`src/rtl/calc_pkg.sv`:
```
// Package: calc_pkg
// Shared constants and types for the calculator result display stage.
//  - SEG_0..SEG_9 / SEG_BLANK : seven-segment patterns {g,f,e,d,c,b,a}, active-high
//  - digit_idx_t              : which display digit is currently strobed
//  - conv_state_t             : binary-to-BCD converter state
//  - seg_decode()             : BCD nibble to segment pattern
package calc_pkg;

    localparam logic [6:0] SEG_0     = 7'h3F;
    localparam logic [6:0] SEG_1     = 7'h06;
    localparam logic [6:0] SEG_2     = 7'h5B;
    localparam logic [6:0] SEG_3     = 7'h4F;
    localparam logic [6:0] SEG_4     = 7'h66;
    localparam logic [6:0] SEG_5     = 7'h6D;
    localparam logic [6:0] SEG_6     = 7'h7D;
    localparam logic [6:0] SEG_7     = 7'h07;
    localparam logic [6:0] SEG_8     = 7'h7F;
    localparam logic [6:0] SEG_9     = 7'h6F;
    localparam logic [6:0] SEG_BLANK = 7'h00;

    typedef enum logic [1:0] {
        UNITS    = 2'd0,
        TENS     = 2'd1,
        HUNDREDS = 2'd2
    } digit_idx_t;

    typedef enum logic {
        IDLE = 1'b0,
        CONV = 1'b1
    } conv_state_t;

    // Non-decimal nibbles cannot come out of the converter; they map to blank.
    function automatic logic [6:0] seg_decode(input logic [3:0] digit);
        logic [6:0] pattern;
        case (digit)
            4'd0:    pattern = SEG_0;
            4'd1:    pattern = SEG_1;
            4'd2:    pattern = SEG_2;
            4'd3:    pattern = SEG_3;
            4'd4:    pattern = SEG_4;
            4'd5:    pattern = SEG_5;
            4'd6:    pattern = SEG_6;
            4'd7:    pattern = SEG_7;
            4'd8:    pattern = SEG_8;
            4'd9:    pattern = SEG_9;
            default: pattern = SEG_BLANK;
        endcase
        return pattern;
    endfunction

endpackage

```
`src/rtl/bin2bcd_serial.sv`:
```
// Module: bin2bcd_serial
// Serial double-dabble converter: 8-bit unsigned word to 3 BCD digits in 8 steps.
// Ports:
//  clk    in   system clock
//  rst_n  in   asynchronous active-low reset
//  ena    in   clock enable; low freezes state and step count
//  start  in   load word and begin converting (honoured only while idle)
//  word   in   8-bit value to convert
//  busy   out  conversion in progress (decoded from the state register)
//  done   out  high during the final step; the edge that ends it completes the conversion
//  bcd    out  {hundreds,tens,units}; valid while done is high
module bin2bcd_serial
    import calc_pkg::*;
(
    input  logic        clk,
    input  logic        rst_n,
    input  logic        ena,
    input  logic        start,
    input  logic [7:0]  word,
    output logic        busy,
    output logic        done,
    output logic [11:0] bcd
);

    conv_state_t state_reg, state_next;
    logic [2:0]  step_reg, step_next;
    logic [19:0] shift_reg, shift_next;     // {bcd[11:0], bin[7:0]}
    logic [11:0] adjusted;
    logic [19:0] stepped;
    logic        unused_carry;

    // Add-3 correction on each BCD nibble before the shift.
    generate
        for (genvar gi = 0; gi < 3; gi++) begin : g_adjust
            logic [3:0] nibble;
            assign nibble               = shift_reg[8 + 4*gi +: 4];
            assign adjusted[4*gi +: 4]  = (nibble >= 4'd5) ? nibble + 4'd3 : nibble;
        end
    endgenerate

    // The hundreds nibble never exceeds 2 for an 8-bit input, so the bit
    // shifted out of it is always zero.
    assign stepped      = {adjusted[10:0], shift_reg[7:0], 1'b0};
    assign unused_carry = adjusted[11];

    assign busy = (state_reg == CONV);
    assign done = (state_reg == CONV) && (step_reg == 3'd7);
    assign bcd  = stepped[19:8];

    always_comb begin
        state_next = state_reg;
        step_next  = step_reg;
        shift_next = shift_reg;
        case (state_reg)
            IDLE: begin
                if (start) begin
                    shift_next = {12'd0, word};
                    step_next  = 3'd0;
                    state_next = CONV;
                end
            end
            CONV: begin
                shift_next = stepped;
                step_next  = step_reg + 3'd1;
                if (step_reg == 3'd7) begin
                    state_next = IDLE;
                end
            end
            default: state_next = IDLE;
        endcase
    end

    always_ff @(posedge clk or negedge rst_n) begin
        if (!rst_n) begin
            state_reg <= IDLE;
            step_reg  <= 3'd0;
            shift_reg <= 20'd0;
        end else if (ena) begin
            state_reg <= state_next;
            step_reg  <= step_next;
            shift_reg <= shift_next;
        end
    end

endmodule

```
`src/rtl/calc_result_display.sv`:
```
// Module: calc_result_display
// Result display stage of the calculator: accepts a valid-strobed 8-bit result,
// converts it to BCD and drives a multiplexed 3-digit common-cathode display.
// Ports:
//  clk           in   system clock
//  rst_n         in   asynchronous active-low reset
//  ena           in   global enable; low freezes all state
//  result_in     in   unsigned result word
//  result_valid  in   result_in valid this cycle (sampled when ena=1)
//  busy          out  conversion in progress
//  seg           out  segments {g,f,e,d,c,b,a}, active-high, registered
//  digit_sel     out  one-hot digit strobe {hundreds,tens,units}, registered
module calc_result_display
    import calc_pkg::*;
#(
    parameter int REFRESH_DIV   = 1024,
    parameter bit BLANK_LEADING = 1'b1
) (
    input  logic       clk,
    input  logic       rst_n,
    input  logic       ena,
    input  logic [7:0] result_in,
    input  logic       result_valid,
    output logic       busy,
    output logic [6:0] seg,
    output logic [2:0] digit_sel
);

    localparam int            CW      = (REFRESH_DIV > 1) ? $clog2(REFRESH_DIV) : 1;
    localparam logic [CW-1:0] CNT_MAX = CW'(REFRESH_DIV - 1);

    // Pending buffer
    logic [7:0]  pending_reg, pending_next;
    logic        pending_full_reg, pending_full_next;
    logic        start;
    logic [7:0]  start_word;

    // Converter interface and display digits
    logic        conv_done;
    logic [11:0] conv_bcd;
    logic [11:0] display_reg;

    // Refresh multiplexing
    logic [CW-1:0] refresh_cnt_reg, refresh_cnt_next;
    digit_idx_t    digit_idx_reg, digit_idx_next;
    logic [6:0]    digit_seg [3];
    logic [2:0]    digit_blank;
    logic [6:0]    seg_next;
    logic [2:0]    digit_sel_next;

    // A buffered word always takes priority over the live input, so the
    // ordering of results is preserved.
    assign start      = !busy && (pending_full_reg || result_valid);
    assign start_word = pending_full_reg ? pending_reg : result_in;

    always_comb begin
        pending_next      = pending_reg;
        pending_full_next = pending_full_reg;
        if (busy) begin
            if (result_valid) begin
                pending_next      = result_in;
                pending_full_next = 1'b1;
            end
        end else if (pending_full_reg) begin
            // Pending is consumed this edge; a simultaneous new word refills it.
            pending_full_next = result_valid;
            if (result_valid) begin
                pending_next = result_in;
            end
        end
    end

    bin2bcd_serial u_bin2bcd (
        .clk   (clk),
        .rst_n (rst_n),
        .ena   (ena),
        .start (start),
        .word  (start_word),
        .busy  (busy),
        .done  (conv_done),
        .bcd   (conv_bcd)
    );

    // Leading-zero blanking: units are always shown.
    assign digit_blank[0] = 1'b0;
    assign digit_blank[1] = BLANK_LEADING && (display_reg[11:8] == 4'd0) && (display_reg[7:4] == 4'd0);
    assign digit_blank[2] = BLANK_LEADING && (display_reg[11:8] == 4'd0);

    generate
        for (genvar gi = 0; gi < 3; gi++) begin : g_decode
            assign digit_seg[gi] = digit_blank[gi] ? SEG_BLANK : seg_decode(display_reg[4*gi +: 4]);
        end
    endgenerate

    always_comb begin
        refresh_cnt_next = refresh_cnt_reg + CW'(1);
        digit_idx_next   = digit_idx_reg;
        if (refresh_cnt_reg == CNT_MAX) begin
            refresh_cnt_next = '0;
            case (digit_idx_reg)
                UNITS:   digit_idx_next = TENS;
                TENS:    digit_idx_next = HUNDREDS;
                default: digit_idx_next = UNITS;
            endcase
        end
    end

    always_comb begin
        seg_next       = SEG_BLANK;
        digit_sel_next = 3'b001;
        case (digit_idx_reg)
            UNITS: begin
                seg_next       = digit_seg[0];
                digit_sel_next = 3'b001;
            end
            TENS: begin
                seg_next       = digit_seg[1];
                digit_sel_next = 3'b010;
            end
            HUNDREDS: begin
                seg_next       = digit_seg[2];
                digit_sel_next = 3'b100;
            end
            default: begin
                seg_next       = SEG_BLANK;
                digit_sel_next = 3'b001;
            end
        endcase
    end

    always_ff @(posedge clk or negedge rst_n) begin
        if (!rst_n) begin
            pending_reg      <= 8'd0;
            pending_full_reg <= 1'b0;
            display_reg      <= 12'd0;
            refresh_cnt_reg  <= '0;
            digit_idx_reg    <= UNITS;
            seg              <= SEG_BLANK;
            digit_sel        <= 3'b001;
        end else if (ena) begin
            pending_reg      <= pending_next;
            pending_full_reg <= pending_full_next;
            // Digits change only on the completing edge, never mid-conversion.
            if (conv_done) begin
                display_reg <= conv_bcd;
            end
            refresh_cnt_reg  <= refresh_cnt_next;
            digit_idx_reg    <= digit_idx_next;
            seg              <= seg_next;
            digit_sel        <= digit_sel_next;
        end
    end

endmodule

```
`config.mk`:
```
export PLATFORM = asap7
export DESIGN_NAME = calc_result_display
export DESIGN_NICKNAME = d
export VERILOG_FILES = /design/src/rtl/calc_pkg.sv /design/src/rtl/bin2bcd_serial.sv /design/src/rtl/calc_result_display.sv
export SDC_FILE = /design/constraint.sdc
export NUM_CORES = 1
export LEC_CHECK = 0
export ABC_AREA = 1
export ABC_CLOCK_PERIOD_IN_PS = 460
export BUFFER_PORTS_ARGS = -buffer_cell BUFx2_ASAP7_75t_R
export CORE_UTILIZATION = 47
export CORNER = BC
export CTS_CLUSTER_SIZE = 30
export DETAILED_ROUTE_END_ITERATION = 10
export GPL_ROUTABILITY_DRIVEN = 0
export PLACE_DENSITY = 0.76
export SLEW_MARGIN = 10
export SYNTH_ARGS = -nofsm -noshare
export SYNTH_HDL_FRONTEND = slang
export SYNTH_SLANG_ARGS = --single-unit
```
`constraint.sdc`:
```
# times in ps, capacitances in fF
create_clock -name clk -period 460 [get_ports clk]
set_input_delay 23 -clock clk [delete_from_list [all_inputs] [get_ports clk]]
set_output_delay 23 -clock clk [all_outputs]
set_load 3 [all_outputs]
```
==> impl_metrics.csv, run 1 <==
group,metric,value,unit
layout,num_antenna_cells,0,
floorplan,start_util,0.4870,
detailed_routing,initialDrtViolationCount,87,
layout,area_growth,13.87,%
yosys,synth-seq-area-share,0.4363,
layout,largest_register_ff_count,20,
sta,drv_slew,0,
detailed_routing,via_count,3722,
yosys,synth_warnings,1,
sta,max_freq,4.088,GHz
yosys,async_flop_share,1.000,
floorplan,coreArea,119.6,sq um
grt,grt_max_degree,38,
layout,layout-drive-gt1-share,0.2490,
run,maxCapViolCount,0,
grt,grt_pass1_wl,1598,um
cts,htreeDepth,3,
cts,cts_made_buffers,9,
detailed_routing,routed_wl,911,um
critical_path,reg2reg_slack,215,ps
grt,grt_util_all_layers,0.06821,
pwr,power.leakage,30.60,nW
sta,finalSetupTns,0,ps
critical_path,crit_type,"reg2reg",
floorplan,die_area,172.4,sq um
critical_path,rr_endpoint,"u_bin2bcd.shift_reg[10]",
placement,dpl.hpwl,686.4,um
outcome,status,"finished with violations",
detailed_routing,viasPerCell,6.224,
detailed_routing,detail-route-antenna-nets,0,
yosys,syn_avg_cell_area,0.1396,sq um
outcome,violations,"negative hold slack",
detailed_routing,drc,0,
yosys,syn_area,58.22,sq um
pwr,peakVddDrop,0.006287,V
sta,slew-limit-headroom,0.6264,
floorplan,die_w,13.13,um
cts,clk_pin_slew,16,ps
sta,min_period_over_period,0.5318,
cts,cts_sinks,67,
yosys,synth_ff_type,"DFFASRHQNx1",
critical_path,cp-start-kind,"flip-flop",
worst_hold_path,hold_class,"in2async",
layout,final_nets,526,
detailed_routing,drtPass1Iterations,3,
cts,clock_latency,46,ps
critical_path,reg2reg_depth,6,
cts,clockBufferDepth,2,
pwr,p_per_area,15400,mW/mm^2
cts,root_buffer,"BUFx4",
detailed_routing,wl_per_cell,1.523,um
sta,period_needed,244.6,ps
floorplan,num_rows,40,
sta,rsz0062_at_grt,"false",
sta,hold_viol,1,
layout,utilization,0.5545,
floorplan,dieHeight,13.13,um
yosys,synth-seq-cells,67,
critical_path,cp.arrival,276,ps
sta,worstMarginPinSlew,119.5,ps
cts,cts_tree,"built",
placement,port_buffers,22,
critical_path,cp_data_required_time,492,ps
sta,setup_viol_count_final,0,
critical_path,cp_max_fo,21,
grt,grt_pass1_vias,3639,
critical_path,end_kind,"flip-flop",
critical_path,timing.rr.start,"u_bin2bcd.busy",
floorplan,io_pins,23,
yosys,synth_cells,417,
grt,globalRouteOverflowTotal,0,
yosys,synth_cell_types,32,
sta,skew,2.769,ps
sta,hold_slack,-0.9251,ps
==> layer usage <==
layer	GRT usage	up-vias	routed length [um]	share of wire
M4	0.009718	29	54	0.059
M7	0	-	0	0
M1	-	1474	-	-
M2	0.1536	2063	360	0.40
M5	0.02936	0	35	0.038
M6	0	0	0	0
M3	0.1403	156	461	0.51
==> worst max-delay path, cell delays in order, from the launching register on <==
cell	delay [ps]
DFFASRHQNx1	64
NAND2x1	23
OAI21x1	41
NOR2x2	40
INVx1	27
AO21x1	23
OAI21x1	6
==> logic make-up (layout without fill, tap and decap cells) <==
kind of cell	count (synthesis)	count (layout)	share of synthesized area
and+or+nand+nor	131	131	0.2111
AOI/OAI and AO/OA	123	123	0.2324
buffers and inverters	79	114	0.07538
DFF	67	67	0.4363
xor gates and xnor gates	16	16	0.04408
other	1	67	0.0007513
==> report_power, final <==
group / total [mW] / internal (mW) / leakage, nW / switching [mW]
sequential: 0.389 / 0.304 / 7.55 / 0.0853
combinational: 0.468 / 0.221 / 21.6 / 0.246
clock: 0.164 / 0.0844 / 1.40 / 0.0795
==> synthesized netlist by cell type (5+ instances only) <==
library cell | number | share of area
NAND3x1 | 7 | 0.019
NOR2x1 | 55 | 0.083
AND3x1 | 6 | 0.0090
OAI21x1 | 23 | 0.046
AO21x2 | 9 | 0.016
AND2x2 | 21 | 0.032
BUFx2 | 7 | 0.0088
AO21x1 | 29 | 0.044
OA21x2 | 20 | 0.035
NAND2x1 | 29 | 0.044
AOI21x1 | 22 | 0.044
XOR2x2 | 14 | 0.039
BUFx3 | 5 | 0.0075
DFFASRHQNx1 | 67 | 0.44
INVx1 | 58 | 0.044
AO221x1 | 7 | 0.018
AO22x1 | 11 | 0.025
==> metrics by stage <==
step / setup WS, ps / cell area (sq um) / total power, mW / instances
floorplan: 290.4 / 61.10 / 0.8115 / 483
global placement: 209.0 / 63.60 / 0.8534 / 570
detailed placement: 205.2 / 63.60 / 0.8621 / 570
CTS: 216.9 / 66.22 / 1.026 / 597
global route: 203.9 / 66.30 / 1.061 / 598
finish: 215.4 / 66.30 / 1.021 / 598
==> cell usage in the layout (no fill, tap or decap), types with 2 or more instances in the layout <==
cell type,count
XNOR2x2,2
BUFx2,35
INVx4,3
BUFx4,9
NAND3x1,7
OA21x2,20
AO21x2,9
NAND2x1,29
AO221x1,7
AND3x1,6
DFFASRHQNx1,67
OR4x1,2
BUFx8,2
AO22x1,11
NOR2x2,2
INVx2,4
AO21x1,29
XOR2x2,14
OR2x2,4
AOI21x1,22
NOR2x1,55
AND2x2,21
OAI21x1,23
INVx1,58
TIEHIx1,67
==> worst max-delay path by stage <==
stage | start | end | slack [ps] | cells past startpoint
2_1_floorplan | display_reg[4] | seg[0] | 290 | 6
3_3_place_gp | ena | u_bin2bcd.shift_reg[14] | 209 | 6
3_5_place_dp | ena | u_bin2bcd.shift_reg[14] | 205 | 6
4_1_cts | u_bin2bcd.busy | u_bin2bcd.shift_reg[14] | 217 | 6
5_1_grt | u_bin2bcd.busy | u_bin2bcd.shift_reg[14] | 204 | 6
6_report | u_bin2bcd.busy | u_bin2bcd.shift_reg[10] | 215 | 6
==> what timing repair did <==
| item | CTS | global route |
|---|---|---|
| hold buffers | 12 | 1 |
| setup buffers | 0 | 0 |
| resized for setup | 0 | 0 |
| hold endpoints to repair | 38 | 1 |
==> layout make-up <==
cell class	count	area (sq um)
Timing Repair Buffer	36	2.639
Tie cell	67	2.931
Tap cell	80	2.333
Sequential cell	67	25.40
Clock inverter	3	0.2479
Clock buffer	12	1.502
Multi-Input combinational cell	270	28.39
Fill cell	615	53.26
Inverter	63	2.858
Note: power is estimated with default switching activity, not from simulation.
==> inputs of run 2 (changes only) <==
- ABC_CLOCK_PERIOD_IN_PS: 460 -> 250
- clock period: 460 -> 250 ps (I/O delays scaled with it)
==> run 2 against run 1 <==
Against the previous run:
- the run now ends clean
- critical path type unchanged
- highest routed layer unchanged
- combinational power increased by 86%
- final cell count up 3.3%
- worst hold slack improved by 3.4 ps
- sequential power grew 84%
- non-clock buffer count grew 19
- total power is 83% higher
- design area up 2.1%
- critical path depth unchanged
- sequential share of layout area shrank 0.78 points
- fmax rose by 21%
- global-route usage grew 0.065 points
- first-iteration DRC count grew 68%
==> impl_metrics.csv, run 2 (synthesized netlist as in run 1, its figures left out) <==
group,metric,value,unit
pwr,power_frac_comb,0.465,
cts,cts_made_buffers,9,
sta,finalSetupTns,0,ps
sta,max_freq,4.956,GHz
pwr,clockPowerShare,0.154,
critical_path,crit_type,"reg2reg",
pwr,p_switching,768.9,uW
sta,skew,2.956,ps
cts,clock_latency,47,ps
pwr,p_per_area,27680,mW/mm^2
floorplan,start_util,0.4870,
sta,worstMarginPinSlew,107.8,ps
detailed_routing,detail-route-antenna-nets,0,
floorplan,die_w,13.13,um
cts,cts_sinks,67,
critical_path,path_cells,"NAND2x1 -> OAI21x1 -> NOR2x2 -> INVx1 -> AO21x1 -> OAI21x1",
critical_path,end_kind,"flip-flop",
cts,cts_tree,"built",
layout,layout-drive-gt1-share,0.2770,
pwr,peakVddDrop,0.01298,V
grt,grt_pass1_wl,1588,um
floorplan,dieHeight,13.13,um
cts,clockBufferDepth,2,
layout,final_cell_mix,"DFFASRHQNx1 (67), TIEHIx1 (67), INVx1 (58)",
critical_path,cp.arrival,234,ps
placement,port_buffers,22,
layout,area_growth,16.25,%
detailed_routing,drtPass1Iterations,4,
sta,min_period_over_period,0.8071,
placement,post-place-ws,52.68,ps
sta,drv_slew,0,
sta,setup_viol_count_final,0,
detailed_routing,initialDrtViolationCount,146,
detailed_routing,routed_wl,939,um
sta,hold_viol,0,
grt,globalRouteOverflowTotal,0,
worst_hold_path,hold_class,"in2reg",
outcome,status,"complete, no violations",
sta,period_needed,201.8,ps
placement,dpl.hpwl,675.8,um
cts,htreeDepth,3,
detailed_routing,via_count,3771,
critical_path,cp-start-kind,"flip-flop",
critical_path,slowest_stage,"DFFASRHQNx1",
pwr,power.leakage,31.43,nW
detailed_routing,wl_per_cell,1.519,um
cts,cts_resized,0,
pwr,power_frac_seq,0.381,
cts,clk_pin_slew,17,ps
pwr,p_sw_frac,0.4105,
run,maxCapViolCount,0,
critical_path,cp_max_fo,17,
grt,grt_util_all_layers,0.06886,
floorplan,die_area,172.4,sq um
critical_path,cp_common_cell,"OAI21x1",
floorplan,coreArea,119.6,sq um
grt,grt_max_degree,52,
sta,slew-limit-headroom,0.6631,
pwr,internal_power,1.104,mW
sta,rsz0062_at_grt,"false",
layout,num_antenna_cells,0,
detailed_routing,drc,0,
layout,largest_register_ff_count,20,
critical_path,cp_data_required_time,282,ps
critical_path,cp_slowest_stage_delay,55,ps
sta,fin_ws,48.23,ps
cts,postCtsSetupBuffers,0,
grt,grt_pass1_vias,3522,
layout,final_nets,545,
cts,root_buffer,"BUFx4",
floorplan,io_pins,23,
detailed_routing,viasPerCell,6.102,
floorplan,num_rows,40,
## run 2: area by class of cell
type,instances,area (sq um)
clock buffer,11,1.225
clock inverter,5,0.4228
fill,602,51.88
inverter,63,2.858
multi-input combinational,270,28.39
sequential,67,25.40
tap,80,2.333
tie,67,2.931
timing repair buffer,55,4.126
## run 2: power by group through the flow
stage / logic (mW) / clock network, mW / registers (mW)
6_report: 0.870 / 0.289 / 0.714
5_1_grt: 0.914 / 0.304 / 0.725
4_1_cts: 0.872 / 0.293 / 0.715
3_5_place_dp: 0.859 / 0 / 0.724
3_3_place_gp: 0.848 / 0 / 0.721
2_1_floorplan: 0.804 / 0 / 0.690
## run 2: metal layers
metal  vias up  wire, um  track usage
M7           -         0            0
M2        2081       375       0.1581
M4          28        49      0.01220
M3         149       476       0.1341
M6           0         0            0
M1        1513         -            -
M5           0        38      0.03402
## run 2: path summary, 6_finish.rpt
kind                                         startpoint                 endpoint  slack [ps]  cells past startpoint
worst max register to register         pending_full_reg  u_bin2bcd.shift_reg[10]          48                      6
min in group asynchronous                         rst_n           display_reg[4]           4                      4
worst min-delay path                       result_in[7]           pending_reg[7]           2                      4
worst max-delay path                   pending_full_reg  u_bin2bcd.shift_reg[10]          48                      6
worst min register to register  u_bin2bcd.shift_reg[10]  u_bin2bcd.shift_reg[10]          39                      1
max in group asynchronous                         rst_n             digit_sel[0]         209                      4
## run 2: worst max-delay path, delay by kind of cell, from the launching register on
| family | cells | cell delay [ps] |
|---|---|---|
| buf+inv | 1 | 26 |
| compound gates | 3 | 56 |
| flops | 1 | 55 |
| simple gates | 2 | 48 |
## run 2: repair_timing
action | CTS | global route
hold buffers | 25 | 4
setup endpoints to repair | 0 | 0
hold endpoints to repair | 34 | 4
## run 2: metrics by stage
stage	area, sq um	total power, mW	hold slack, ps	util	std cells
global route	67.68	1.944	0.3283	0.5661	618
detailed placement	63.92	1.584	20.24	0.5346	573
floorplan	61.10	1.493	-13.29	-	483
CTS	67.39	1.879	0.2401	0.5637	614
finish	67.68	1.873	2.433	0.5661	618
global placement	63.92	1.569	20.08	0.5346	573
==> inputs of run 3 (changes only) <==
- ABC_CLOCK_PERIOD_IN_PS: 250 -> 200
- clock period: 250 -> 200 ps (I/O delays scaled with it)
==> run 3 against run 2 <==
Against the previous run:
- via count grew 2.4%
- sequential share of layout area fell by 0.46 points
- clock-buffer cell count stayed put
- fmax rose by 12%
- combinational power up 31%
- clock skew increased by 0.26 ps
- core utilization grew 0.70 points
- total power up 27%
- sequential cell count stayed put
- first-iteration DRC count down 40%
- design area rose by 1.2%
- wire length is 0.85% lower
==> impl_metrics.csv, run 3 (synthesized netlist as in run 1, its figures left out) <==
group,metric,value,unit
placement,dpl.hpwl,684.4,um
cts,cts_sinks,67,
grt,grt_pass1_wl,1618,um
critical_path,cp_data_required_time,234,ps
detailed_routing,wl_per_cell,1.482,um
critical_path,reg2reg_slack,21,ps
critical_path,cp.arrival,213,ps
floorplan,dieHeight,13.13,um
critical_path,crit_family,"flip-flops",
floorplan,die_w,13.13,um
critical_path,cp-start-kind,"flip-flop",
cts,htreeDepth,3,
detailed_routing,drtPass1Iterations,3,
layout,largest_register_ff_count,20,
cts,cts_made_buffers,9,
layout,final_cell_mix,"DFFASRHQNx1 (67), TIEHIx1 (67), INVx1 (58)",
sta,hold_slack,1.132,ps
cts,root_buffer,"BUFx4",
floorplan,start_util,0.4870,
layout,area_growth,17.68,%
critical_path,crit_type,"reg2reg",
placement,port_buffers,22,
critical_path,cp_max_fo,12,
critical_path,cp_slowest_stage_delay,55,ps
critical_path,critPathCapture,"u_bin2bcd.shift_reg[0]",
detailed_routing,drc,0,
pwr,p_per_area,34650,mW/mm^2
layout,final_nets,555,
critical_path,timing.rr.start,"pending_full_reg",
grt,grt_max_degree,51,
sta,period_needed,179.5,ps
grt,grt_util_all_layers,0.06961,
sta,skew,3.213,ps
run,maxCapViolCount,0,
sta,slew-limit-headroom,0.7701,
critical_path,slowest_stage,"DFFASRHQNx1",
sta,finalSetupTns,0,ps
critical_path,rr_endpoint,"u_bin2bcd.shift_reg[0]",
critical_path,path_cells,"NAND2x1 -> OAI21x1 -> INVx1 -> AND3x1 -> AO21x1",
detailed_routing,routed_wl,931,um
cts,clk_pin_slew,19,ps
pwr,power.leakage,32.08,nW
sta,rsz0062_at_grt,"false",
grt,grt_pass1_vias,3731,
sta,drv_slew,0,
floorplan,io_pins,23,
floorplan,coreArea,119.6,sq um
detailed_routing,wl_m2,361,um
outcome,status,"complete, no violations",
floorplan,die_area,172.4,sq um
sta,worstMarginPinSlew,73.56,ps
cts,clockBufferDepth,2,
detailed_routing,routed.top_layer,"M5",
critical_path,timing.critical_path.depth,5,
critical_path,worstSetupStartpoint,"pending_full_reg",
critical_path,reg2reg_depth,5,
critical_path,critical_path_buf_inv_count,1,
cts,clock_latency,47,ps
pwr,peakVddDrop,0.01476,V
cts,cts_tree,"built",
detailed_routing,detail-route-antenna-nets,0,
sta,min_period_over_period,0.8973,
worst_hold_path,hold_class,"in2async",
sta,max_freq,5.572,GHz
detailed_routing,via_count,3863,
sta,hold_viol,0,
sta,setup_viol_count_final,0,
grt,globalRouteOverflowTotal,0,
layout,num_antenna_cells,0,
detailed_routing,initialDrtViolationCount,87,
critical_path,end_kind,"flip-flop",
layout,layout-drive-gt1-share,0.2901,
detailed_routing,wl_m3,488,um
floorplan,num_rows,40,
detailed_routing,viasPerCell,6.151,
detailed_routing,wl_m4,48,um
run 3: worst min-delay path by stage:
stage / start / endpoint / slack, ps / cells past startpoint
3_5_place_dp: rst_n / seg[4] / 18 / 1
6_report: rst_n / display_reg[5] / 1 / 4
2_1_floorplan: rst_n / digit_sel[0] / -16 / 0
4_1_cts: rst_n / u_bin2bcd.shift_reg[13] / 2 / 4
3_3_place_gp: rst_n / seg[4] / 18 / 1
5_1_grt: rst_n / u_bin2bcd.shift_reg[13] / 1 / 4
run 3: layout make-up:
type / instances / area, sq um
tie: 67 / 2.931
timing repair buffer: 65 / 4.957
clock buffer: 11 / 1.225
multi-input combinational: 270 / 28.39
sequential: 67 / 25.40
tap: 80 / 2.333
fill: 621 / 51.04
clock inverter: 5 / 0.4228
inverter: 63 / 2.858
run 3: power by group:
part	switching (mW)	total, mW	internal, mW	leakage (nW)
sequential	0.179	0.878	0.700	7.55
clock	0.196	0.359	0.162	1.27
combinational	0.593	1.14	0.544	23.3
run 3: per-layer routing:
layer,track usage,vias to the layer above
M6,0,0
M7,0,-
M1,-,1533
M4,0.01808,30
M3,0.1437,144
M2,0.1517,2156
M5,0.02656,0
run 3: per-stage QoR:
| step | worst slack [ps] | instance area [sq um] | util | cells | total power [mW] |
|---|---|---|---|---|---|
| 2_1_floorplan | 30.44 | 61.10 | - | 483 | 1.866 |
| 5_1_grt | 16.78 | 68.51 | 0.5730 | 628 | 2.466 |
| 4_1_cts | 22.55 | 68.51 | 0.5730 | 628 | 2.382 |
| 3_3_place_gp | 30.23 | 64.53 | 0.5398 | 580 | 1.981 |
| 3_5_place_dp | 26.23 | 64.53 | 0.5398 | 580 | 2.002 |
| 6_report | 20.53 | 68.51 | 0.5730 | 628 | 2.374 |
run 3: repair_timing:
action | 4_1_cts | 5_1_grt
hold endpoints to repair | 35 | 0
resized for setup | 0 | 0
hold buffers | 32 | 0
setup buffers | 0 | 0
run 3: worst register-to-register path, delay by kind of cell (launching register included):
family	cells	stage delay, ps
buffers and inverters	1	38
flip-flops	1	55
AO/OA/AOI/OAI	2	30
AND/OR/NAND/NOR	2	43
